==> src/rtl/mc_pkg.sv <==
// rtl/mc_pkg.sv - shared state codes, opcodes and mux encodings for the multicycle controller
package mc_pkg;

  typedef enum logic [3:0] {
    S_FETCH  = 4'd0,
    S_DECODE = 4'd1,
    S_MEMADR = 4'd2,
    S_MEMRD  = 4'd3,
    S_MEMWB  = 4'd4,
    S_MEMWR  = 4'd5,
    S_EXEC   = 4'd6,
    S_ALUWB  = 4'd7,
    S_BRANCH = 4'd8,
    S_JUMP   = 4'd9,
    S_ADDIEX = 4'd10,
    S_ADDIWB = 4'd11,
    S_TRAP   = 4'd12
  } state_t;

  localparam logic [5:0] OP_RTYPE = 6'b000000;
  localparam logic [5:0] OP_LW    = 6'b100011;
  localparam logic [5:0] OP_SW    = 6'b101011;
  localparam logic [5:0] OP_BEQ   = 6'b000100;
  localparam logic [5:0] OP_J     = 6'b000010;
  localparam logic [5:0] OP_ADDI  = 6'b001000;

  // ALU B operand select
  localparam logic [1:0] SRCB_REG     = 2'b00;
  localparam logic [1:0] SRCB_FOUR    = 2'b01;
  localparam logic [1:0] SRCB_IMM     = 2'b10;
  localparam logic [1:0] SRCB_IMM_SL2 = 2'b11;

  // ALU operation class
  localparam logic [1:0] ALUOP_ADD   = 2'b00;
  localparam logic [1:0] ALUOP_SUB   = 2'b01;
  localparam logic [1:0] ALUOP_FUNCT = 2'b10;

  // PC source select; 2'b11 is never driven
  localparam logic [1:0] PCSRC_ALU    = 2'b00;
  localparam logic [1:0] PCSRC_ALUOUT = 2'b01;
  localparam logic [1:0] PCSRC_JUMP   = 2'b10;

  // Instruction class dispatch out of DECODE; unknown opcodes trap
  function automatic state_t decode_next(input logic [5:0] op);
    case (op)
      OP_LW, OP_SW: decode_next = S_MEMADR;
      OP_RTYPE:     decode_next = S_EXEC;
      OP_BEQ:       decode_next = S_BRANCH;
      OP_J:         decode_next = S_JUMP;
      OP_ADDI:      decode_next = S_ADDIEX;
      default:      decode_next = S_TRAP;
    endcase
  endfunction

endpackage

==> src/rtl/mc_out_decode.sv <==
// rtl/mc_out_decode.sv - Moore output decode for the multicycle controller
module mc_out_decode
  import mc_pkg::*;
(
  input  logic [3:0] i_state,
  input  logic       i_mem_ready,
  input  logic       i_rst_n,
  output logic       o_mem_read,
  output logic       o_mem_write,
  output logic       o_iord,
  output logic       o_ir_write,
  output logic       o_pc_write,
  output logic       o_pc_write_cond,
  output logic       o_reg_write,
  output logic       o_reg_dst,
  output logic       o_mem_to_reg,
  output logic       o_alu_src_a,
  output logic [1:0] o_alu_src_b,
  output logic [1:0] o_alu_op,
  output logic [1:0] o_pc_source,
  output logic       o_illegal_op
);

  logic w_mem_read, w_mem_write, w_ir_write, w_pc_write, w_pc_write_cond;
  logic w_reg_write, w_illegal_op;

  // Per-state control values; anything not set for a state stays 0
  always_comb begin
    w_mem_read      = 1'b0;
    w_mem_write     = 1'b0;
    o_iord          = 1'b0;
    w_ir_write      = 1'b0;
    w_pc_write      = 1'b0;
    w_pc_write_cond = 1'b0;
    w_reg_write     = 1'b0;
    o_reg_dst       = 1'b0;
    o_mem_to_reg    = 1'b0;
    o_alu_src_a     = 1'b0;
    o_alu_src_b     = SRCB_REG;
    o_alu_op        = ALUOP_ADD;
    o_pc_source     = PCSRC_ALU;
    w_illegal_op    = 1'b0;
    case (i_state)
      S_FETCH: begin
        w_mem_read  = 1'b1;
        o_alu_src_b = SRCB_FOUR;
        w_ir_write  = i_mem_ready;
        w_pc_write  = i_mem_ready;
      end
      S_DECODE: o_alu_src_b = SRCB_IMM_SL2;
      S_MEMADR, S_ADDIEX: begin
        o_alu_src_a = 1'b1;
        o_alu_src_b = SRCB_IMM;
      end
      S_MEMRD: begin
        w_mem_read = 1'b1;
        o_iord     = 1'b1;
      end
      S_MEMWB: begin
        w_reg_write  = 1'b1;
        o_mem_to_reg = 1'b1;
      end
      S_MEMWR: begin
        w_mem_write = 1'b1;
        o_iord      = 1'b1;
      end
      S_EXEC: begin
        o_alu_src_a = 1'b1;
        o_alu_op    = ALUOP_FUNCT;
      end
      S_ALUWB: begin
        w_reg_write = 1'b1;
        o_reg_dst   = 1'b1;
      end
      S_BRANCH: begin
        o_alu_src_a     = 1'b1;
        o_alu_op        = ALUOP_SUB;
        w_pc_write_cond = 1'b1;
        o_pc_source     = PCSRC_ALUOUT;
      end
      S_JUMP: begin
        w_pc_write  = 1'b1;
        o_pc_source = PCSRC_JUMP;
      end
      S_ADDIWB: w_reg_write = 1'b1;
      S_TRAP:   w_illegal_op = 1'b1;
      default: ;
    endcase
  end

  // Enables are forced low while reset is held so nothing commits mid-reset
  assign o_mem_read      = w_mem_read      & i_rst_n;
  assign o_mem_write     = w_mem_write     & i_rst_n;
  assign o_ir_write      = w_ir_write      & i_rst_n;
  assign o_pc_write      = w_pc_write      & i_rst_n;
  assign o_pc_write_cond = w_pc_write_cond & i_rst_n;
  assign o_reg_write     = w_reg_write     & i_rst_n;
  assign o_illegal_op    = w_illegal_op    & i_rst_n;

endmodule

==> src/rtl/multicycle_control.sv <==
// rtl/multicycle_control.sv - multicycle MIPS-style control FSM top
module multicycle_control
  import mc_pkg::*;
(
  input  logic       clk,
  input  logic       rst_n,
  input  logic [5:0] op,
  input  logic       mem_ready,
  output logic       mem_read,
  output logic       mem_write,
  output logic       iord,
  output logic       ir_write,
  output logic       pc_write,
  output logic       pc_write_cond,
  output logic       reg_write,
  output logic       reg_dst,
  output logic       mem_to_reg,
  output logic       alu_src_a,
  output logic [1:0] alu_src_b,
  output logic [1:0] alu_op,
  output logic [1:0] pc_source,
  output logic       illegal_op,
  output logic [3:0] state
);

  state_t r_state;
  state_t w_next_state;

  // State register; reset abandons any in-flight access and restarts at FETCH
  always_ff @(posedge clk or negedge rst_n) begin
    if (!rst_n) r_state <= S_FETCH;
    else        r_state <= w_next_state;
  end

  // Next-state sequencing; memory states wait on mem_ready
  always_comb begin
    w_next_state = S_FETCH;
    case (r_state)
      S_FETCH:  w_next_state = mem_ready ? S_DECODE : S_FETCH;
      S_DECODE: w_next_state = decode_next(op);
      S_MEMADR: w_next_state = (op == OP_SW) ? S_MEMWR : S_MEMRD;
      S_MEMRD:  w_next_state = mem_ready ? S_MEMWB : S_MEMRD;
      S_MEMWR:  w_next_state = mem_ready ? S_FETCH : S_MEMWR;
      S_EXEC:   w_next_state = S_ALUWB;
      S_ADDIEX: w_next_state = S_ADDIWB;
      default:  w_next_state = S_FETCH;
    endcase
  end

  assign state = r_state;

  mc_out_decode u_out_decode (
    .i_state         (r_state),
    .i_mem_ready     (mem_ready),
    .i_rst_n         (rst_n),
    .o_mem_read      (mem_read),
    .o_mem_write     (mem_write),
    .o_iord          (iord),
    .o_ir_write      (ir_write),
    .o_pc_write      (pc_write),
    .o_pc_write_cond (pc_write_cond),
    .o_reg_write     (reg_write),
    .o_reg_dst       (reg_dst),
    .o_mem_to_reg    (mem_to_reg),
    .o_alu_src_a     (alu_src_a),
    .o_alu_src_b     (alu_src_b),
    .o_alu_op        (alu_op),
    .o_pc_source     (pc_source),
    .o_illegal_op    (illegal_op)
  );

endmodule

==> config.mk <==
export PLATFORM = ihp-sg13g2
export DESIGN_NAME = multicycle_control
export DESIGN_NICKNAME = d
export VERILOG_FILES = /design/src/rtl/mc_pkg.sv /design/src/rtl/mc_out_decode.sv /design/src/rtl/multicycle_control.sv
export SDC_FILE = /design/constraint.sdc
export NUM_CORES = 1
export LEC_CHECK = 0
export ABC_AREA = 1
export BUFFER_PORTS_ARGS = -buffer_cell sg13g2_buf_2
export CAP_MARGIN = 40
export CORE_AREA = 20 20 83 86
export CTS_CLUSTER_SIZE = 6
export DETAILED_ROUTE_END_ITERATION = 8
export DIE_AREA = 0 0 103 106
export GPL_TIMING_DRIVEN = 0
export SLEW_MARGIN = 20
export SYNTH_ARGS = -nofsm -noshare
export SYNTH_HDL_FRONTEND = slang
export SYNTH_HIERARCHICAL = 1
export SYNTH_SLANG_ARGS = --single-unit
==> constraint.sdc <==
create_clock -name clk -period 1.25 [get_ports clk]
set_input_delay 0.0625 -clock clk [delete_from_list [all_inputs] [get_ports clk]]
set_output_delay 0.0625 -clock clk [all_outputs]
set_load 0.02 [all_outputs]
Yosys cells after proc, flatten, opt, wreduce, memory -nomap -nowiden
Index checks and enable logic that the tools add are counted.
- $add $sub $neg: 0
- multiply operators: 0
- div/mod/pow operators: 0
- $lt $le $gt $ge: 0
- eq/ne operators: 17
- shift operators: 0
- mux-type cells: 20
- bitwise gates (word level): 7
- reductions and logical operators: 8
- operator list (kind ; number):
    case mux 4 bit (7 select lines) ; 1
    equality test 4 bit, second input constant ; 5
    case mux 4 bit (5 select lines) ; 1
    equality test 4 x 3 -> 1 bit, second input constant ; 4
    equality test 6 bit, second input constant ; 2
    2-to-1 mux 1 bit ; 11
    2-to-1 mux 3 bit ; 3
    equality test 4 x 2 -> 1 bit, second input constant ; 2
    case mux 2 bit (2 select lines) ; 2
    OR reduction 2 bit ; 4
    bitwise AND 1 bit ; 7
    equality test 6 x 2 -> 1 bit, second input constant ; 1
    equality test 6 x 3 -> 1 bit, second input constant ; 1
    equality test 6 x 4 -> 1 bit, second input constant ; 1
    zero test 6 bit ; 1
    case mux 2 bit (3 select lines) ; 1
    equality test 4 x 1 -> 1 bit, second input constant ; 1
    zero test 4 bit ; 1
    OR reduction 4 bit ; 1
    OR reduction 3 bit ; 1
    case mux 1 bit (2 select lines) ; 1
- bits in registers: 4
- latch bits: 0
- bits in writable memories: 0
- bits in read-only memories: 0
- input port bits: 9
- output and inout port bits: 21
- word-level logic and storage cells: 53
- memories kept: 0

Depth between registers and ports, before layout
Gate-level depths: netlist of the first run.
- depth after elaboration: 4
- mapped depth: 7
- depth with buffers taken out: 7

Hierarchy
Netlist of the first run, hierarchy kept.
- by module, submodules not included (module ; times used ; cells an instance ; area an instance (um^2) ; sequential area each (um^2)):
    multicycle_control ; 1 ; 66 ; 676.8 ; 196.0
    mc_out_decode ; 1 ; 43 ; 350.2 ; 0.0

Worst setup path before layout of the first run
No wires, ideal clock.
- kind: register -> register
- start point: register r_state[1], in the netlist state[1]
- end point: register r_state[2], in the netlist state[2]
- library setup time: 0.117 ns
- data arrival time: 0.731 ns
- required time: 1.133 ns
- path slack: 0.402 ns
- stages on the path, launching flop included: 8
- path buffers: 0
- clock period less this slack: 0.848 ns
- path through: dfrbpq_1 inv_1 nor2_2 nand2_1 inv_1 nor2b_1 nor2_1 nand2_1
- word-level cells in the longest chain between the ends: 2
- elaborated cells between the ends (all ways): 8
- those cells by class: eq/ne: 6; mux: 1; reduce/logical: 1
- ends and longest elaborated chain (what ; RTL line ; RTL):
    start: declaration ; multicycle_control.sv:26 ; state_t r_state;
    start signal: assignment ; multicycle_control.sv:32 ; else r_state <= w_next_state;
    equality test 4 bit, or another cell as far along ; multicycle_control.sv:38 ; case (r_state)
    case mux 4 bit (7 select lines) * ; multicycle_control.sv:38 ;
    net w_next_state[2] ; multicycle_control.sv:27 ; state_t w_next_state;
The timed path passes the listed nets; every way through them passes the cells marked *.

Worst setup path in the final report of the first run
- start point: register r_state[0], in the netlist state[0]
- end point: output reg_write
- word-level cells in the longest chain between the ends: 4
- elaborated cells between the ends (all ways): 6
- those cells by class: eq/ne: 3; mux: 1; bitwise: 1; reduce/logical: 1
- ends and longest elaborated chain (what ; RTL line ; RTL):
    equality test 4 x 3 -> 1 bit or equality test 4 bit (tied branches) ; mc_out_decode.sv:43 ; case (i_state)
    OR reduction 3 bit (no source line) * ; - ;
    2-to-1 mux 1 bit * ; mc_out_decode.sv:43 ;
    bitwise AND 1 bit * ; mc_out_decode.sv:97 ; assign o_reg_write = w_reg_write & i_rst_n;
    end: declaration ; multicycle_control.sv:15 ; output logic reg_write,
Every way passes the cells marked *; elsewhere a longest branch is shown, timed or not.

==> flow_metrics.env, run 1 <==
export IMPL_dr_pass1_iters=4
export IMPL_cts_setup_buffers=0
export IMPL_synth_distinct_cells=20
export IMPL_io_buffer_count=29
export IMPL_clk_pin_slew_ps=30
export IMPL_synthesis_area_um2=1030
export IMPL_viasPerCell=5.19
export IMPL_die_w_um=103
export IMPL_grt_setup_unrepaired="false"
export IMPL_drc=0
export IMPL_min_period_ps=1070
export IMPL_setup_viol=0
export IMPL_clk_latency_ps=130
export IMPL_wire_per_inst_um=18.2
export IMPL_multiInputGateArea_um2=679
export IMPL_fillers=271
export IMPL_end_kind="output port"
export IMPL_slew_headroom_pct=92.1
export IMPL_clockRootBuffer="buf_2"
export IMPL_syn_num_nets=118
export IMPL_ctsLongestPathBuffers=2
export IMPL_regArea_um2=196
export IMPL_path_max_fanout=8
export IMPL_drt_iter0_markers=46
export IMPL_cp_data_required_time_ps=1190
export IMPL_outcome="complete, no violations"
export IMPL_fin_skew_ps=1.31
export IMPL_ir_worst_vdd_uv=4440
export IMPL_holdBufCountCts=0
export IMPL_setup_slack_ps=175
export IMPL_grt_pass1_vias=780
export IMPL_via_count=748
export IMPL_grt_overflow=0
export IMPL_synth_seq_cells=4
export IMPL_finalNetCount=155
export IMPL_timing_final_crit_share_pct=86.0
export IMPL_yosysSeqAreaShare_pct=19.1
export IMPL_syn_instance_count=109
export IMPL_worst_pin_slew_ps=198
export IMPL_final_hold_violation_count=0
export IMPL_die_h_um=106
export IMPL_drv_fanout=0
export IMPL_grt_pass1_wl_um=4360
export IMPL_row_count=16
export IMPL_crit_type="flop to output port"
export IMPL_initial_core_util_pct=27.2
export IMPL_cts_max_level=1
export IMPL_maxCapViolCount=0
export IMPL_cts_resized=0
export IMPL_power_density_nw_per_um2=834
export IMPL_dieArea_um2=10900
export IMPL_gp_congestion=0.561
export IMPL_fin_util_pct=35.5
export IMPL_cts_buffers=3
export IMPL_post_place_ws_ps=294
export IMPL_p_leak_uw=0.156
export IMPL_cp_arrival_ps=1010
export IMPL_final_common_cell="buf_2"
export IMPL_final_max_slew_viol_count=0
export IMPL_pin_count=30
export IMPL_taps=0
export IMPL_cpPeakStageDelay_ps=200
export IMPL_finalSetupTns_ps=0
export IMPL_critPathMostFrequentCell="nand2_1"
export IMPL_grt_max_degree=9
export IMPL_antenna_left=0
export IMPL_ff2ff_setup_slack_ps=280
export IMPL_slowest_stage="dfrbpq_1"
export IMPL_cp_start_kind="flop"
export IMPL_core_area_um2=3770
export IMPL_area_growth_pct=30.4
export IMPL_yosysWarnings=4
export IMPL_post_route_cell_area_um2=1340
export IMPL_layout_common_cells="buf_2 (32), nand2_1 (26), inv_1 (20)"
export IMPL_drive_gt1_share_pct=32.6
export IMPL_grt_antenna_before_repair=0
export IMPL_worstHoldPathType="input port to async pin"
export IMPL_largest_register_ffs=4
export IMPL_postPlaceCellArea_um2=1310
export IMPL_diodes=0
export IMPL_reg2reg_to="state[2]"
export IMPL_cts_tree="built"
export IMPL_r2r_start="state[2]"
export IMPL_syn_area_per_cell_um2=9.42
export IMPL_fmax_mhz=930
export IMPL_dpl_hpwl_um=2290
export IMPL_clock_sinks=4
export IMPL_critical_path_cell_chain="buf_1 > nand2_1 > nor2_1 > nand2_1 > a21oi_2 > buf_2"
export IMPL_r2r_cells=6
export IMPL_grt_use_total_pct=3.54
export IMPL_routed_wl_um=2620
export IMPL_hold_ws_ps=164
## where the power goes
part | switching, uW | internal, uW | total (uW)
logic | 490 | 261 | 751
registers | 41.7 | 249 | 290
clock network | 29.2 | 46.7 | 76.0
total | 561 | 556 | 1120
## through the flow
stage / instances / total power, uW
after detailed placement: 141 / 1040
after global routing: 144 / 1210
after floorplan: 109 / 764
after CTS: 144 / 1120
after global placement: 138 / 1010
final: 144 / 1120
## Yosys cell counts, drive strengths merged
| master | number | area, um^2 |
|---|---|---|
| inv | 24 | 145 |
| nor4 | 1 | 10.9 |
| nor2b | 3 | 30.8 |
| nand3 | 10 | 90.7 |
| nand4 | 1 | 10.9 |
| a21oi | 2 | 23.6 |
| nand2b | 2 | 18.1 |
| dfrbpq | 4 | 196 |
| buf | 1 | 7.26 |
| nand3b | 1 | 12.7 |
| nor2 | 26 | 218 |
| nand2 | 27 | 200 |
| nor3 | 2 | 18.1 |
| o21ai | 5 | 45.4 |
## routing by layer
metal   vias up  global-route usage (%)  wire, um
Metal2      336                    8.18      1140
Metal4        0                       0        42
Metal1      402                       -         -
Metal5        -                       0         0
Metal3       10                    6.25      1440
## worst max-delay path by stage
stage,depth (start not counted),start,end,slack [ps]
5_1_grt,5,state[0],pc_write,80
6_report,6,state[0],reg_write,180
4_1_cts,6,state[0],reg_write,180
2_1_floorplan,7,state[1],state[2],400
3_3_place_gp,7,state[1],state[2],370
3_5_place_dp,8,state[1],state[2],290
## critical path, delay by kind of cell (launching register included)
kind                   cells  cell delay (ps)
AOI/OAI and AO/OA          1               60
buffers and inverters      2              310
DFF                        1              200
and+or+nand+nor            3              310
## area by class of cell
cell class,count,area share (%)
multi-input cells,80,50.7
repair buffers,32,21.3
flip-flops and latches,4,14.6
inverters,24,10.8
clock buffers,3,2.03
plain buffers,1,0.542
## kinds of logic after synthesis
logic type	Yosys count	share of synthesized area (%)
flops	4	19.1
compound gates	7	6.71
buf+inv	25	14.8
simple gates	73	59.4
No activity file was read; power rests on OpenSTA's default activity.
==> inputs of run 2 (changes only) <==
==> constraint.sdc (replaced) <==
create_clock -name clk -period 1 [get_ports clk]
set_input_delay 0.05 -clock clk [delete_from_list [all_inputs] [get_ports clk]]
set_output_delay 0.05 -clock clk [all_outputs]
set_load 0.02 [all_outputs]
==> run 2 against run 1 <==
- sequential power is 29% higher
- routed wire length is 2.6% higher
- die area stayed put
- critical path depth is 1 higher
- via count is 1.2% higher
- clock skew hardly changed
- total power is 32% higher
- clock-buffer cell count stayed put
- utilization is 1.3 points higher
- critical path type unchanged
- largest power group unchanged
==> flow_metrics.env, run 2 (synthesis results as in run 1) <==
export IMPL_outcome="complete, no violations"
export IMPL_viasPerCell=5.18
export IMPL_clk_latency_ps=130
export IMPL_finalNetCount=157
export IMPL_cts_tree="built"
export IMPL_wl_metal3_um=1440
export IMPL_wire_per_inst_um=18.4
export IMPL_cp_arrival_ps=910
export IMPL_cpPeakStageDelay_ps=210
export IMPL_routed_wl_um=2690
export IMPL_grt_max_degree=9
export IMPL_clk_pin_slew_ps=30
export IMPL_hold_ws_ps=153
export IMPL_ctsLongestPathBuffers=2
export IMPL_gp_congestion=0.561
export IMPL_slew_headroom_pct=93.9
export IMPL_grt_use_total_pct=3.55
export IMPL_final_common_cell="buf_2"
export IMPL_fmax_mhz=1040
export IMPL_grt_setup_unrepaired="true"
export IMPL_drc=0
export IMPL_pin_count=30
export IMPL_drv_fanout=0
export IMPL_clockRootBuffer="buf_2"
export IMPL_setup_viol=0
export IMPL_core_area_um2=3770
export IMPL_fin_util_pct=36.8
export IMPL_initial_core_util_pct=27.2
export IMPL_setup_slack_ps=37.2
export IMPL_grt_pass1_wl_um=4380
export IMPL_critPathMostFrequentCell="buf_2"
export IMPL_regArea_um2=198
export IMPL_cp_data_required_time_ps=950
export IMPL_timing_final_crit_share_pct=96.3
export IMPL_grt_antenna_before_repair=0
export IMPL_final_max_slew_viol_count=0
export IMPL_ir_worst_vdd_uv=4720
export IMPL_final_hold_violation_count=0
export IMPL_crit_type="flop to output port"
export IMPL_slowest_stage="dfrbpq_1"
export IMPL_die_w_um=103
export IMPL_post_place_ws_ps=44.1
export IMPL_grt_overflow=0
export IMPL_path_max_fanout=8
export IMPL_row_count=16
export IMPL_antenna_left=0
export IMPL_p_leak_uw=0.154
export IMPL_fillers=266
export IMPL_post_route_cell_area_um2=1390
export IMPL_clock_sinks=4
export IMPL_worst_pin_slew_ps=154
export IMPL_io_buffer_count=29
export IMPL_via_count=757
export IMPL_postPlaceCellArea_um2=1310
export IMPL_grt_pass1_vias=779
export IMPL_die_h_um=106
export IMPL_cpLargestDelayFamily="buffers and inverters"
export IMPL_diodes=0
export IMPL_worstHoldPathType="input port to async pin"
export IMPL_path_buf_inv=5
export IMPL_drive_gt1_share_pct=35.6
export IMPL_dpl_hpwl_um=2290
export IMPL_finalSetupTns_ps=0
export IMPL_wl_metal2_um=1200
export IMPL_largest_register_ffs=4
export IMPL_maxCapViolCount=0
export IMPL_cts_buffers=3
export IMPL_layout_common_cells="buf_2 (33), nand2_1 (26), inv_1 (20)"
export IMPL_drt_iter0_markers=39
export IMPL_wl_metal4_um=48
export IMPL_dieArea_um2=10900
export IMPL_maxUsedRoutingLayer="Metal4"
export IMPL_taps=0
export IMPL_cts_max_level=1
export IMPL_min_period_ps=963
export IMPL_fin_skew_ps=1.36
export IMPL_multiInputGateArea_um2=679
export IMPL_critical_path_cell_chain="buf_8 > nor2_2 > buf_2 > nand2_1 > inv_1 > buf_1 > buf_2"
export IMPL_dr_pass1_iters=4
export IMPL_power_density_nw_per_um2=1060
export IMPL_cp_start_kind="flop"
export IMPL_end_kind="output port"
export IMPL_area_growth_pct=35.2
[run 2: repair_timing]
item / CTS / global route
setup buffers: 0 / 2
pin swaps: 0 / 2
resized for setup: 3 / 5
hold buffers: 0 / 0
hold endpoints to repair: 0 / 0
setup endpoints to repair: 4 / 6
[run 2: worst reg2reg max path, stage by stage, from the launching register on]
cell and delay, ps:
dfrbpq_1 190, buf_4 110, nor2_2 100, nand3_1 150, nor2_1 90, nand3_1 80
nand2_1 40
[run 2: area by class of cell]
class                           instances  area share, %
Inverter                               24           10.5
Timing Repair Buffer                   34           23.9
Buffer                                  1          0.523
Sequential cell                         4           14.2
Multi-Input combinational cell         80           48.9
Clock buffer                            3           1.96
[run 2: report_power, final]
part / switching [uW] / internal [uW] / total (uW)
sequential: 58.7 / 315 / 374
combinational: 621 / 388 / 1010
clock: 36.5 / 58.4 / 95.0
total: 716 / 762 / 1480
[run 2: worst paths after layout]
kind,from,endpoint,slack [ps],depth (start not counted)
worst min-delay path,rst_n,state[3],150,1
worst max register to register,state[2],state[2],130,6
worst min register to register,state[3],state[3],450,4
max in group asynchronous,rst_n,state[0],820,1
worst max-delay path,state[0],pc_source[0],40,7
min in group clk,op[2],state[2],200,4
[run 2: metrics by stage]
stage,std cells,total power (uW)
after floorplan,109,956
after global placement,138,1270
after detailed placement,141,1300
after CTS,144,1410
after global routing,146,1590
final,146,1480
[run 2: layer usage]
| layer | GRT usage, % | vias to the layer above |
|---|---|---|
| Metal2 | 8.28 | 340 |
| Metal3 | 6.22 | 12 |
| Metal4 | 0 | 0 |
| Metal1 | - | 405 |
| Metal5 | 0 | - |
